`src/rtl/uart_pkg.sv`:
```
// rtl/uart_pkg.sv - shared receiver FSM states, parity modes and bit-timing helper
package uart_pkg;

    typedef enum logic [2:0] {
        ST_IDLE,
        ST_START,
        ST_DATA,
        ST_PARITY,
        ST_STOP
    } rx_state_e;

    localparam int PAR_NONE = 0;
    localparam int PAR_ODD  = 1;
    localparam int PAR_EVEN = 2;

    function automatic int clks_per_bit(input int clock_freq, input int baud_rate);
        return clock_freq / baud_rate;
    endfunction

endpackage

```
`src/rtl/sync_fifo.sv`:
```
// rtl/sync_fifo.sv - synchronous valid/ready FIFO with extra-MSB wrap pointers
module sync_fifo #(
    parameter int WIDTH = 8,
    parameter int DEPTH = 4
) (
    input  logic             clk,
    input  logic             reset,
    input  logic [WIDTH-1:0] wr_data,
    input  logic             wr_valid,
    output logic             wr_ready,
    output logic [WIDTH-1:0] rd_data,
    output logic             rd_valid,
    input  logic             rd_ready
);
    localparam int AW = $clog2(DEPTH);

    logic [WIDTH-1:0] mem [DEPTH];
    logic [AW:0]      wr_ptr;
    logic [AW:0]      rd_ptr;
    logic             full;
    logic             do_wr;
    logic             do_rd;

    assign full     = (wr_ptr[AW] != rd_ptr[AW]) && (wr_ptr[AW-1:0] == rd_ptr[AW-1:0]);
    assign rd_valid = (wr_ptr != rd_ptr);
    assign rd_data  = mem[rd_ptr[AW-1:0]];
    // A pop in the same cycle frees the slot, so a full FIFO still accepts.
    assign wr_ready = !full || rd_ready;
    assign do_wr    = wr_valid && wr_ready;
    assign do_rd    = rd_valid && rd_ready;

    always_ff @(posedge clk) begin
        if (!reset) begin
            wr_ptr <= '0;
            rd_ptr <= '0;
        end else begin
            if (do_wr) wr_ptr <= wr_ptr + (AW+1)'(1);
            if (do_rd) rd_ptr <= rd_ptr + (AW+1)'(1);
        end
    end

    always_ff @(posedge clk) begin
        if (do_wr) mem[wr_ptr[AW-1:0]] <= wr_data;
    end

endmodule

```
`src/rtl/uart_rx_ext.sv`:
```
// rtl/uart_rx_ext.sv - configurable UART receiver; UART_RX_FIFO_EN selects FIFO buffering
module uart_rx_ext
    import uart_pkg::*;
#(
    parameter int CLOCK_FREQ = 125_000_000,
    parameter int BAUD_RATE  = 115_200,
    parameter int DATA_BITS  = 8,
    parameter int PARITY     = 0,
    parameter int STOP_BITS  = 1,
    parameter int FIFO_DEPTH = 4
) (
    input  logic                 clk,
    input  logic                 reset,
    input  logic                 serial_in,
    output logic [DATA_BITS-1:0] data_out,
    output logic                 data_out_valid,
    input  logic                 data_out_ready,
    output logic                 frame_err,
    output logic                 parity_err,
    output logic                 overrun
);
    localparam int CPB  = clks_per_bit(CLOCK_FREQ, BAUD_RATE);
    localparam int HALF = CPB / 2;
    localparam int CW   = $clog2(CPB) + 1;
    localparam int BW   = $clog2(DATA_BITS + 1);
    localparam logic [CW-1:0] CNT_V0   = CW'(HALF - 1);
    localparam logic [CW-1:0] CNT_V1   = CW'(HALF);
    localparam logic [CW-1:0] CNT_MID  = CW'(HALF + 1);
    localparam logic [CW-1:0] CNT_LAST = CW'(CPB - 1);

    if (CPB < 4) begin : g_err_cpb
        $error("uart_rx_ext: CLKS_PER_BIT must be at least 4");
    end
    if (DATA_BITS < 5 || DATA_BITS > 9 || STOP_BITS < 1 || STOP_BITS > 2) begin : g_err_frame
        $error("uart_rx_ext: unsupported DATA_BITS or STOP_BITS");
    end
    if (FIFO_DEPTH < 2 || (FIFO_DEPTH & (FIFO_DEPTH - 1)) != 0) begin : g_err_depth
        $error("uart_rx_ext: FIFO_DEPTH must be a power of two >= 2");
    end

    logic                 sync1, rx_s, rx_prev;
    rx_state_e            state;
    logic [CW-1:0]        cnt;
    logic [BW-1:0]        idx;
    logic [DATA_BITS-1:0] shreg;
    logic                 v0, v1, vote, decide, wrap;
    logic                 frame_flag, parity_flag, frame_now, push;

    assign vote      = (v0 & v1) | (v0 & rx_s) | (v1 & rx_s);
    assign decide    = (cnt == CNT_MID);
    assign wrap      = (cnt == CNT_LAST);
    assign push      = (state == ST_STOP) && decide && (idx == BW'(STOP_BITS - 1));
    assign frame_now = frame_flag | ~vote;

    always_ff @(posedge clk) begin
        if (!reset) begin
            sync1   <= 1'b1;
            rx_s    <= 1'b1;
            rx_prev <= 1'b1;
        end else begin
            sync1   <= serial_in;
            rx_s    <= sync1;
            rx_prev <= rx_s;
        end
    end

    always_ff @(posedge clk) begin
        if (!reset) begin
            state       <= ST_IDLE;
            cnt         <= '0;
            idx         <= '0;
            shreg       <= '0;
            v0          <= 1'b0;
            v1          <= 1'b0;
            frame_flag  <= 1'b0;
            parity_flag <= 1'b0;
        end else begin
            cnt <= wrap ? '0 : cnt + CW'(1);
            if (cnt == CNT_V0) v0 <= rx_s;
            if (cnt == CNT_V1) v1 <= rx_s;
            case (state)
                ST_IDLE: begin
                    cnt         <= '0;
                    idx         <= '0;
                    frame_flag  <= 1'b0;
                    parity_flag <= 1'b0;
                    if (rx_prev && !rx_s) state <= ST_START;
                end
                ST_START: begin
                    if (decide && vote) begin
                        state <= ST_IDLE;
                        cnt   <= '0;
                    end else if (wrap) begin
                        state <= ST_DATA;
                    end
                end
                ST_DATA: begin
                    if (decide) begin
                        shreg <= {vote, shreg[DATA_BITS-1:1]};
                        idx   <= idx + BW'(1);
                    end
                    if (wrap && idx == BW'(DATA_BITS)) begin
                        idx   <= '0;
                        state <= (PARITY != PAR_NONE) ? ST_PARITY : ST_STOP;
                    end
                end
                ST_PARITY: begin
                    if (decide) parity_flag <= ^shreg ^ vote ^ (PARITY == PAR_ODD);
                    if (wrap) state <= ST_STOP;
                end
                ST_STOP: begin
                    if (decide) begin
                        frame_flag <= frame_now;
                        // Leave mid-stop-bit so a start edge right after the stop bit is caught.
                        if (push) begin
                            state <= ST_IDLE;
                            cnt   <= '0;
                        end else begin
                            idx <= idx + BW'(1);
                        end
                    end
                end
                default: state <= ST_IDLE;
            endcase
        end
    end

`ifdef UART_RX_FIFO_EN
    logic                 wr_ready;
    logic                 head_valid;
    logic [DATA_BITS+1:0] head;

    sync_fifo #(
        .WIDTH(DATA_BITS + 2),
        .DEPTH(FIFO_DEPTH)
    ) u_fifo (
        .clk     (clk),
        .reset   (reset),
        .wr_data ({parity_flag, frame_now, shreg}),
        .wr_valid(push),
        .wr_ready(wr_ready),
        .rd_data (head),
        .rd_valid(head_valid),
        .rd_ready(data_out_ready)
    );

    assign data_out_valid                      = head_valid;
    assign {parity_err, frame_err, data_out}   = head_valid ? head : '0;
    assign overrun                             = push && !wr_ready;
`else
    logic accept;

    assign accept  = push && (!data_out_valid || data_out_ready);
    assign overrun = push && !accept;

    always_ff @(posedge clk) begin
        if (!reset) begin
            data_out_valid <= 1'b0;
            data_out       <= '0;
            frame_err      <= 1'b0;
            parity_err     <= 1'b0;
        end else if (accept) begin
            data_out_valid <= 1'b1;
            data_out       <= shreg;
            frame_err      <= frame_now;
            parity_err     <= parity_flag;
        end else if (data_out_ready) begin
            data_out_valid <= 1'b0;
        end
    end
`endif

endmodule

```
`config.mk`:
```
export PLATFORM = asap7
export DESIGN_NAME = uart_rx_ext
export DESIGN_NICKNAME = d
export VERILOG_FILES = /design/src/rtl/uart_pkg.sv /design/src/rtl/sync_fifo.sv /design/src/rtl/uart_rx_ext.sv
export SDC_FILE = /design/constraint.sdc
export NUM_CORES = 1
export LEC_CHECK = 0
export BUFFER_PORTS_ARGS = -buffer_cell BUFx2_ASAP7_75t_R
export CAP_MARGIN = 5
export CELL_PAD_IN_SITES_DETAIL_PLACEMENT = 1
export CELL_PAD_IN_SITES_GLOBAL_PLACEMENT = 1
export CORE_MARGIN = 1
export CORE_UTILIZATION = 25
export CORNER = BC
export DETAILED_ROUTE_END_ITERATION = 6
export PLACE_DENSITY_LB_ADDON = 0.1
export SLEW_MARGIN = 25
export SYNTH_ARGS = -nofsm -noshare
export SYNTH_HDL_FRONTEND = slang
export SYNTH_SLANG_ARGS = --single-unit
```
`constraint.sdc`:
```
# times in ps, capacitances in fF
create_clock -name clk -period 260 [get_ports clk]
set_input_delay 13 -clock clk [delete_from_list [all_inputs] [get_ports clk]]
set_output_delay 13 -clock clk [all_outputs]
set_load 10 [all_outputs]
```
==> reports/results.ini, run 1 <==
[status]
outcome = complete, no violations

[yosys]
ys_seq_area_share_pct = 39.5
synthCells = 259
ys_ff_latch = 45
synth.avg_cell_area_sq_um = 0.128
async_reset_ff_share_pct = 0
dominantRegCellSynth = DFFHQNx1
ys_types = 32
syn-num-nets = 263
yosysWarnings = 1
synth_area_sq_um = 33.2

[pwr]
power_leakage_nw = 24.0
power_density_nw_per_um2 = 11500
ir_drop_mv = 3.04

[layout]
final_layout_size_suffix_gt1_share_pct = 37.6
antenna_cells = 0
finalCoreUtilization_pct = 28.8
area_growth_pct = 12.8
final_nets = 285

[setup_path]
end_kind = primary output
r2r-end = cnt[11]
r2r_start = cnt[2]
worstPathRequired_ps = 247
worstSetupPathType = reg -> out
start_kind = flop
cp_data_arrival_time_ps = 227
rr_worst_depth = 6
cp-startpoint = cnt[7]
crit_fanout = 6
crit_path_end = overrun
r2r_slack_ps = 29

[sta]
worst_pin_slew_ps = 77.3
fin_skew_ps = 2.77
fmax_mhz = 4160
min_period_ps = 240
period_share_pct = 92.4
slew_viol_final = 0
maxSlewHeadroom_pct = 75.9
rsz0062_at_grt = false
setup_viol = 0
hold_viol_final = 0
fin_setup_tns_ps = 0

[cts]
clk_path_buf_depth = 2
root_buffer = BUFx4
cts_hold_buf = 5
htree_levels = 2
clock_latency_ps = 44
cts_sinks = 45
cts_buffers = 5
cts-resized-gates = 0
path_clk_slew_ps = 19
cts_tree = built
postCtsSetupRepairBufs = 0

[die]
die_x_microns = 13.5
ioPinCount = 16
die_y_microns = 13.5
die-area_sq_um = 183
coreArea_sq_um = 130
initial_utilization_pct = 25.5
row_count = 42

[routing]
wl_per_cell_microns = 1.69
drt_iter0_drc = 32
via_per_inst = 5.86
via_count = 2144
drt_first_pass_iters = 4
drc_errors = 0
antenna_left = 0
finalWirelength_microns = 617

[place]
place.gp.congestion = 0.538
post-dp-hpwl_microns = 438
io_buffers = 15

[global_routing]
grt_usage_pct = 4.58
overflow = 0
grt_max_degree = 33
grt_pass1_wl_microns = 1040
grt_pass1_vias = 2174

[min_path]
min_path_type = in -> reg

[job]
maxCapViolations = 0

[state kept, by name, indices dropped and copies added, names as in the netlist]
signal and cells:
cnt 12, data_out 8, shreg 8, idx 4, state 3, data_out_valid 1
frame_err 1, frame_flag 1, parity_err 1, parity_flag 1, rx_prev 1, rx_s 1
sync1 1, v0 1, v1 1
[metrics by stage]
step	hold slack [ps]	total power, mW	area, sq um	setup WS [ps]	cells
6_report	4.89	0.431	37.5	19.7	366
5_1_grt	3.67	0.446	37.5	11.0	366
4_1_cts	3.54	0.437	37.5	17.0	366
3_5_place_dp	30.3	0.288	36.4	25.4	353
3_3_place_gp	30.2	0.288	36.4	27.0	353
2_1_floorplan	17.6	0.286	33.2	29.6	259
[layout make-up]
type                    instances  area [sq um]
flip-flops and latches         45          13.1
clock inverters                 1        0.0729
well taps                      84          2.45
inverters                      36          1.57
multi-input cells             166          17.5
fillers                       732          92.9
repair buffers                 27          2.07
clock buffers                   7         0.700
[synth_stat cells, types with 2 or more instances]
library cell | n | area, sq um
OR3x1 | 6 | 0.525
AO32x1 | 2 | 0.233
AND5x1 | 4 | 0.467
AND4x2 | 3 | 0.350
XOR2x2 | 4 | 0.642
INVx1 | 36 | 1.57
AO21x1 | 6 | 0.525
OA211x2 | 23 | 2.68
OR3x2 | 2 | 0.204
BUFx2 | 5 | 0.365
BUFx3 | 6 | 0.525
AND3x1 | 13 | 1.14
OA21x2 | 7 | 0.714
AND4x1 | 7 | 0.714
NAND2x1 | 37 | 3.24
AOI21x1 | 3 | 0.350
OR2x2 | 10 | 0.875
OAI21x1 | 4 | 0.467
NAND3x1 | 2 | 0.321
XNOR2x2 | 8 | 1.28
AND2x2 | 10 | 0.875
NOR2x1 | 7 | 0.612
DFFHQNx1 | 45 | 13.1
[power by group]
part	internal (mW)	switching (mW)
Combinational	0.00753	0.0101
Clock	0.0625	0.0893
Sequential	0.260	0.000934
[placed cells by master (no fill, tap or decap), drive strengths merged, types with 2 or more instances in the layout]
cell and instances:
AND2 11, AND3 13, AND4 10, AND5 5
AO21 6, AO32 2, AOI21 3, BUF 34
DFFHQN 45, INV 37, NAND2 37, NAND3 2
NOR2 7, OA21 7, OA211 23, OAI21 4
OR2 10, OR3 9, XNOR2 8, XOR2 4
[worst max-delay path: stages (launching register included)]
cell and delay [ps]:
DFFHQNx1 47, AND4x1 31, AND5x2 39, AND3x1 24, AND2x2 15, BUFx2 25
[layer usage]
| layer | global-route usage (%) | up-vias | wire length, microns |
|---|---|---|---|
| M7 | 0 | - | 0 |
| M6 | 0 | 0 | 0 |
| M5 | 1.36 | 0 | 15 |
| M4 | 1.94 | 11 | 28 |
| M3 | 8.20 | 43 | 273 |
| M2 | 11.0 | 1176 | 300 |
| M1 | - | 914 | - |
[cells by family (layout without fill, tap and decap cells)]
group | count (synthesis) | in the layout | share of synthesized area, %
simple gates | 106 | 106 | 30.4
compound gates | 48 | 48 | 16.5
buf+inv | 48 | 71 | 7.85
flops | 45 | 45 | 39.5
xor+xnor | 12 | 12 | 5.79
[worst min-delay path by stage]
stage | start | end | slack [ps] | cells past startpoint
floorplan | serial_in | sync1 | 18 | 1
finish | data_out_ready | data_out_valid | 5 | 4
global placement | serial_in | sync1 | 30 | 2
CTS | data_out_ready | data_out_valid | 4 | 4
detailed placement | serial_in | sync1 | 30 | 2
global route | data_out_ready | data_out_valid | 4 | 4
No activity file was read; power rests on OpenSTA's default activity.
==> inputs of run 2 (changes only) <==
--- a/config.mk
+++ b/config.mk
@@ -10,7 +10,7 @@
 export CELL_PAD_IN_SITES_DETAIL_PLACEMENT = 1
 export CELL_PAD_IN_SITES_GLOBAL_PLACEMENT = 1
 export CORE_MARGIN = 1
-export CORE_UTILIZATION = 25
+export CORE_UTILIZATION = 48
 export CORNER = BC
 export DETAILED_ROUTE_END_ITERATION = 6
 export PLACE_DENSITY_LB_ADDON = 0.1
==> run 2 against run 1 <==
Effect of this change: via count rose by 3.4%; sequential share of layout area rose by 0.50 points; combinational power barely moved; critical path depth did not move; non-clock buffer count fell by 1; maximum frequency fell by 0.51%; sequential power barely moved; clock power rose by 24%; critical path type unchanged; critical endpoint unchanged.
==> reports/results.ini, run 2 (synthesis results as in run 1) <==
[status]
outcome = complete, no violations

[routing]
via_per_inst = 6.50  ; +11%
drt_iter0_drc = 48  ; +50%
wl_per_cell_microns = 1.56  ; -7.5%
drc_errors = 0  ; unchanged
drt_first_pass_iters = 4  ; unchanged
finalWirelength_microns = 532  ; -14%
antenna_left = 0  ; unchanged
via_count = 2217  ; +3.4%

[job]
maxCapViolations = 0  ; unchanged

[cts]
path_clk_slew_ps = 35  ; +16 ps
root_buffer = BUFx2
cts_tree = built
htree_levels = 2  ; unchanged
postCtsSetupRepairBufs = 0  ; unchanged
cts_buffers = 5  ; unchanged
clock_latency_ps = 43  ; about the same
cts_sinks = 45  ; unchanged
clk_path_buf_depth = 2  ; unchanged

[global_routing]
m3_usage_pct = 12.3  ; +4.1 points
grt_max_degree = 33  ; unchanged
grt_pass1_wl_microns = 898  ; -14%
grt_util_m4_pct = 1.68  ; -0.26 points
grt_usage_pct = 6.25  ; +1.7 points
grt_pass1_vias = 2102  ; -3.3%
grt_busiest_layer = M2
overflow = 0  ; unchanged
grt_use_m2_pct = 14.7  ; +3.7 points

[die]
row_count = 30  ; -29%
die_y_microns = 10.3  ; -24%
ioPinCount = 16  ; unchanged
die_x_microns = 10.3  ; -24%
initial_utilization_pct = 49.7  ; +24 points
die-area_sq_um = 107  ; -42%
coreArea_sq_um = 66.9  ; -49%

[layout]
multi_input_area_sq_um = 17.5  ; unchanged
regMostFlops = cnt
antenna_cells = 0  ; unchanged
reg_top3 = cnt x12, data_out x8, shreg x8
area_growth_pct = 11.2
final_nets = 284  ; -0.35%
final_cell_mix = DFFHQNx1 (45), NAND2x1 (37), INVx1 (36)
final_area_sq_um = 37.0  ; -1.4%
final_common_cell = DFFHQNx1
largest_register_ffs = 12  ; unchanged
final_layout_size_suffix_gt1_share_pct = 37.4  ; -0.22 points
fillers = 496  ; -32%
ff_latch_area_sq_um = 13.1  ; unchanged

[setup_path]
r2r_start = cnt[2]
worstPathRequired_ps = 247  ; about the same
r2r_slack_ps = 26  ; -3 ps
crit_path_max_incr_delay_ps = 51  ; +3 ps
start_kind = flop
worstSetupPathType = reg -> out
end_kind = primary output
cp_data_arrival_time_ps = 229  ; about the same
worstPathCellList = AND4x1, AND5x2, AND3x1, AND2x2, BUFx2
worst_path_max_delay_cell = DFFHQNx1
rr_worst_depth = 6  ; unchanged
r2r-end = cnt[11]
crit_fanout = 6  ; unchanged

[pwr]
ir_drop_mv = 2.56  ; -16%
power_density_nw_per_um2 = 12600  ; +9.9%
power_leakage_nw = 24.2  ; +0.64%

[min_path]
min_from = reset
hold_depth = 4  ; unchanged
min_path_type = in -> reg
min_to = parity_flag

[sta]
fin_skew_ps = 4.63  ; +1.86 ps
rsz0062_at_grt = false
fin_setup_tns_ps = 0  ; unchanged
fmax_mhz = 4140  ; -0.51%
setup_slack_ps = 18.5  ; -1.24 ps
maxSlewHeadroom_pct = 77.8  ; +2.0 points
min_period_ps = 242  ; +1.24 ps
worst_pin_slew_ps = 70.9  ; -6.33 ps
slew_viol_final = 0  ; unchanged
hold_viol_final = 0  ; unchanged
period_share_pct = 92.9  ; +0.48 points
setup_viol = 0  ; unchanged

[place]
dpl-instance-area_sq_um = 35.6  ; -2.2%
dpl_worst_slack_ps = 26.4  ; +0.983 ps
post-dp-hpwl_microns = 391  ; -11%
io_buffers = 15  ; unchanged
place.gp.congestion = 0.530  ; -1.5%

-- run 2: cell types whose count changed in the layout (fill, tap and decap cells not counted) --
cell	previous run	this run
BUFx3	7	6
BUFx24	0	1
INVx3	1	0
INVx6	0	2
BUFx4f	1	0
BUFx4	5	0
BUFx2	21	25
-- run 2: worst max-delay path by stage --
stage	from	endpoint	slack (ps)	cells past startpoint
6_report	cnt[7]	overrun	18	5
5_1_grt	cnt[7]	overrun	11	5
4_1_cts	cnt[7]	overrun	18	5
3_5_place_dp	cnt[2]	cnt[11]	26	6
3_3_place_gp	cnt[2]	cnt[11]	29	6
2_1_floorplan	cnt[0]	cnt[11]	30	7
-- run 2: power by group --
part,switching [mW],leakage (nW),total (mW),internal [mW]
combinational,0.00996,16.0,0.0175,0.00753
clock,0.102,0.870,0.188,0.0860
sequential,0.000911,7.33,0.262,0.261
total,0.113,24.2,0.467,0.354
-- run 2: stage by stage --
stage / utilization [%] / std cells / hold WS, ps / total power, mW
detailed placement: 53.2 / 328 / 29.7 / 0.288
floorplan: - / 259 / 17.6 / 0.286
global placement: 53.2 / 328 / 29.7 / 0.288
CTS: 55.1 / 340 / 0.978 / 0.469
finish: 55.3 / 341 / 3.74 / 0.467
global route: 55.3 / 341 / 2.28 / 0.476
-- run 2: metal layers --
layer  share of wire [%]  vias to the layer above  routed length, microns
M7                     0                        -                       0
M6                     0                        0                       0
M5                   1.7                        0                       9
M4                   5.3                       15                      28
M3                    47                       69                     249
M2                    46                     1221                     245
M1                     -                      912                       -
-- run 2: worst max-delay path: cells and delay by family, from the launching register on --
family,cells,cell delay [ps]
DFF,1,51
and+or+nand+nor,4,108
buffers and inverters,1,25
-- run 2: cell type report --
cell class / instances / share of cell area, %
multi-input combinational: 166 / 47.4
sequential: 45 / 35.5
timing repair buffer: 26 / 5.36
tap: 60 / 4.73
inverter: 36 / 4.26
clock buffer: 6 / 2.17
clock inverter: 2 / 0.631
-- run 2: what timing repair did --
item	in CTS	in global routing
hold buffers	4	1
endpoints found under the hold margin	2	1
resized for setup	0	0
==> inputs of run 3 (changes only) <==
--- a/config.mk
+++ b/config.mk
@@ -14,6 +14,7 @@
 export CORNER = BC
 export DETAILED_ROUTE_END_ITERATION = 6
 export PLACE_DENSITY_LB_ADDON = 0.1
+export REMOVE_ABC_BUFFERS = 1
 export SLEW_MARGIN = 25
 export SYNTH_ARGS = -nofsm -noshare
 export SYNTH_HDL_FRONTEND = slang
==> run 3 against run 2 <==
Effect of this change: design area shrank 1.3%; critical endpoint unchanged; final cell count shrank 0.29%; clock skew shrank 0.10 ps; maximum frequency grew 1.8%; via count shrank 4.0%; hold slack gained 1.0 ps.
==> reports/results.ini, run 3 (synthesis results as in run 1) <==
[job]
maxCapViolations = 0  ; unchanged

[setup_path]
worstPathRequired_ps = 247  ; about the same
crit_fanout = 6  ; unchanged
cp_data_arrival_time_ps = 224  ; -4 ps
start_kind = flop
r2r_start = cnt[2]
end_kind = primary output
worstPathCellList = AND4x1, AND5x2, AND3x1, AND2x2, BUFx2
cp_num_buf_inv = 1  ; unchanged
crit_family = simple AND/OR/NAND/NOR gates
cp-startpoint = cnt[7]
worst_path_max_delay_cell = DFFHQNx1
r2r_slack_ps = 28  ; about the same
r2r-end = cnt[11]
worstSetupPathType = reg -> out
rr_worst_depth = 6  ; unchanged
crit_path_max_incr_delay_ps = 49  ; about the same

[cts]
path_clk_slew_ps = 30  ; -5 ps
root_buffer = BUFx2
htree_levels = 2  ; unchanged
cts_buffers = 5  ; unchanged
clk_path_buf_depth = 2  ; unchanged
clock_latency_ps = 42  ; about the same
cts_tree = built
cts_sinks = 45  ; unchanged
postCtsSetupRepairBufs = 0  ; unchanged

[global_routing]
grt_use_m2_pct = 15.5  ; +0.78 points
grt_usage_pct = 6.57  ; +0.31 points
grt_busiest_layer = M2
grt_util_m4_pct = 1.91  ; +0.22 points
overflow = 0  ; unchanged
grt_pass1_wl_microns = 928  ; +3.3%
grt_max_degree = 33  ; unchanged
grt_pass1_vias = 2096  ; -0.29%
m3_usage_pct = 12.5  ; +0.20 points

[sta]
worst_pin_slew_ps = 69.6  ; -1.35 ps
hold_viol_final = 0  ; unchanged
slew_viol_final = 0  ; unchanged
rsz0062_at_grt = false
period_share_pct = 91.2  ; -1.6 points
fin_setup_tns_ps = 0  ; unchanged
setup_viol = 0  ; unchanged
min_period_ps = 237  ; -4.28 ps
maxSlewHeadroom_pct = 78.3  ; +0.42 points
fmax_mhz = 4220  ; +1.8%
fin_skew_ps = 4.52  ; -0.105 ps
whs_ps = 4.79  ; +1.05 ps

[place]
place.gp.congestion = 0.518  ; -2.3%
post-dp-hpwl_microns = 388  ; -0.77%
io_buffers = 15  ; unchanged

[layout]
antenna_cells = 0  ; unchanged
largest_register_ffs = 12  ; unchanged
reg_top3 = cnt x12, data_out x8, shreg x8
final_layout_size_suffix_gt1_share_pct = 37.1  ; -0.22 points
final_cell_mix = DFFHQNx1 (45), NAND2x1 (37), INVx1 (36)
area_growth_pct = 9.74
final_nets = 283  ; -0.35%
regMostFlops = cnt
final_common_cell = DFFHQNx1

[die]
die_y_microns = 10.3  ; unchanged
ioPinCount = 16  ; unchanged
initial_utilization_pct = 49.7  ; unchanged
coreArea_sq_um = 66.9  ; unchanged
row_count = 30  ; unchanged
die_x_microns = 10.3  ; unchanged
die-area_sq_um = 107  ; unchanged

[pwr]
ir_drop_mv = 2.57  ; +0.41%
power_density_nw_per_um2 = 11100  ; -12%
power_leakage_nw = 23.6  ; -2.2%

[min_path]
min_from = data_out_ready
hold_depth = 4  ; unchanged
min_to = data_out_valid
min_path_type = in -> reg

[routing]
drc_errors = 0  ; unchanged
finalWirelength_microns = 539  ; +1.3%
drt_first_pass_iters = 5  ; +1
via_per_inst = 6.26  ; -3.7%
wl_per_cell_microns = 1.59  ; +1.6%
via_count = 2129  ; -4.0%
antenna_left = 0  ; unchanged
drt_iter0_drc = 63  ; +31%

[status]
outcome = complete, no violations

## run 3: changes by cell type in the layout (fill, tap and decap cells not counted), sizes merged
cell	change
BUF	-1
## run 3: worst max-delay path by stage
stage / to / slack [ps] / cells past startpoint
after global placement: cnt[11] / 29 / 6
after global routing: overrun / 14 / 5
after floorplan: cnt[11] / 26 / 6
after detailed placement: cnt[11] / 26 / 6
after CTS: overrun / 21 / 5
final: overrun / 23 / 5
## run 3: per-layer routing
metal  wire length (microns)  share of wire (%)
M7                         0                  0
M6                         0                  0
M5                        12                2.2
M4                        21                3.9
M3                       256                 47
M2                       248                 46
## run 3: cell type report
cell class | count | area [sq um]
tap | 60 | 1.75
clock inverter | 2 | 0.175
clock buffer | 6 | 0.437
fill | 473 | 30.4
timing repair buffer | 25 | 1.91
inverter | 36 | 1.57
sequential | 45 | 13.1
multi-input combinational | 166 | 17.5
## run 3: repair_timing
| action | in CTS | in global routing |
|---|---|---|
| hold buffers | 4 | 0 |
| gates resized for setup | 0 | 0 |
| setup endpoints to repair | 0 | 0 |
| endpoints found under the hold margin | 2 | 0 |
## run 3: per-stage QoR
step | std cells | worst slack [ps] | instance area [sq um] | utilization, % | power, mW
2_1_floorplan | 247 | 26.0 | 32.2 | - | 0.282
3_3_place_gp | 328 | 28.6 | 35.6 | 53.2 | 0.288
3_5_place_dp | 328 | 26.4 | 35.6 | 53.2 | 0.288
4_1_cts | 340 | 21.1 | 36.5 | 54.5 | 0.409
5_1_grt | 340 | 14.5 | 36.5 | 54.5 | 0.416
6_report | 340 | 22.8 | 36.5 | 54.5 | 0.405
## run 3: worst register-to-register path, stage delays in order (launching register included)
cell	delay, ps
DFFHQNx1	51
OR3x2	34
OR3x2	31
OR5x1	43
OR3x1	27
XOR2x2	26
AND2x4	13
## run 3: report_power, final
group | switching, mW | leakage [nW] | internal [mW]
combinational | 0.00969 | 15.9 | 0.00728
clock | 0.0897 | 0.391 | 0.0368
sequential | 0.00114 | 7.33 | 0.260
total | 0.101 | 23.6 | 0.305
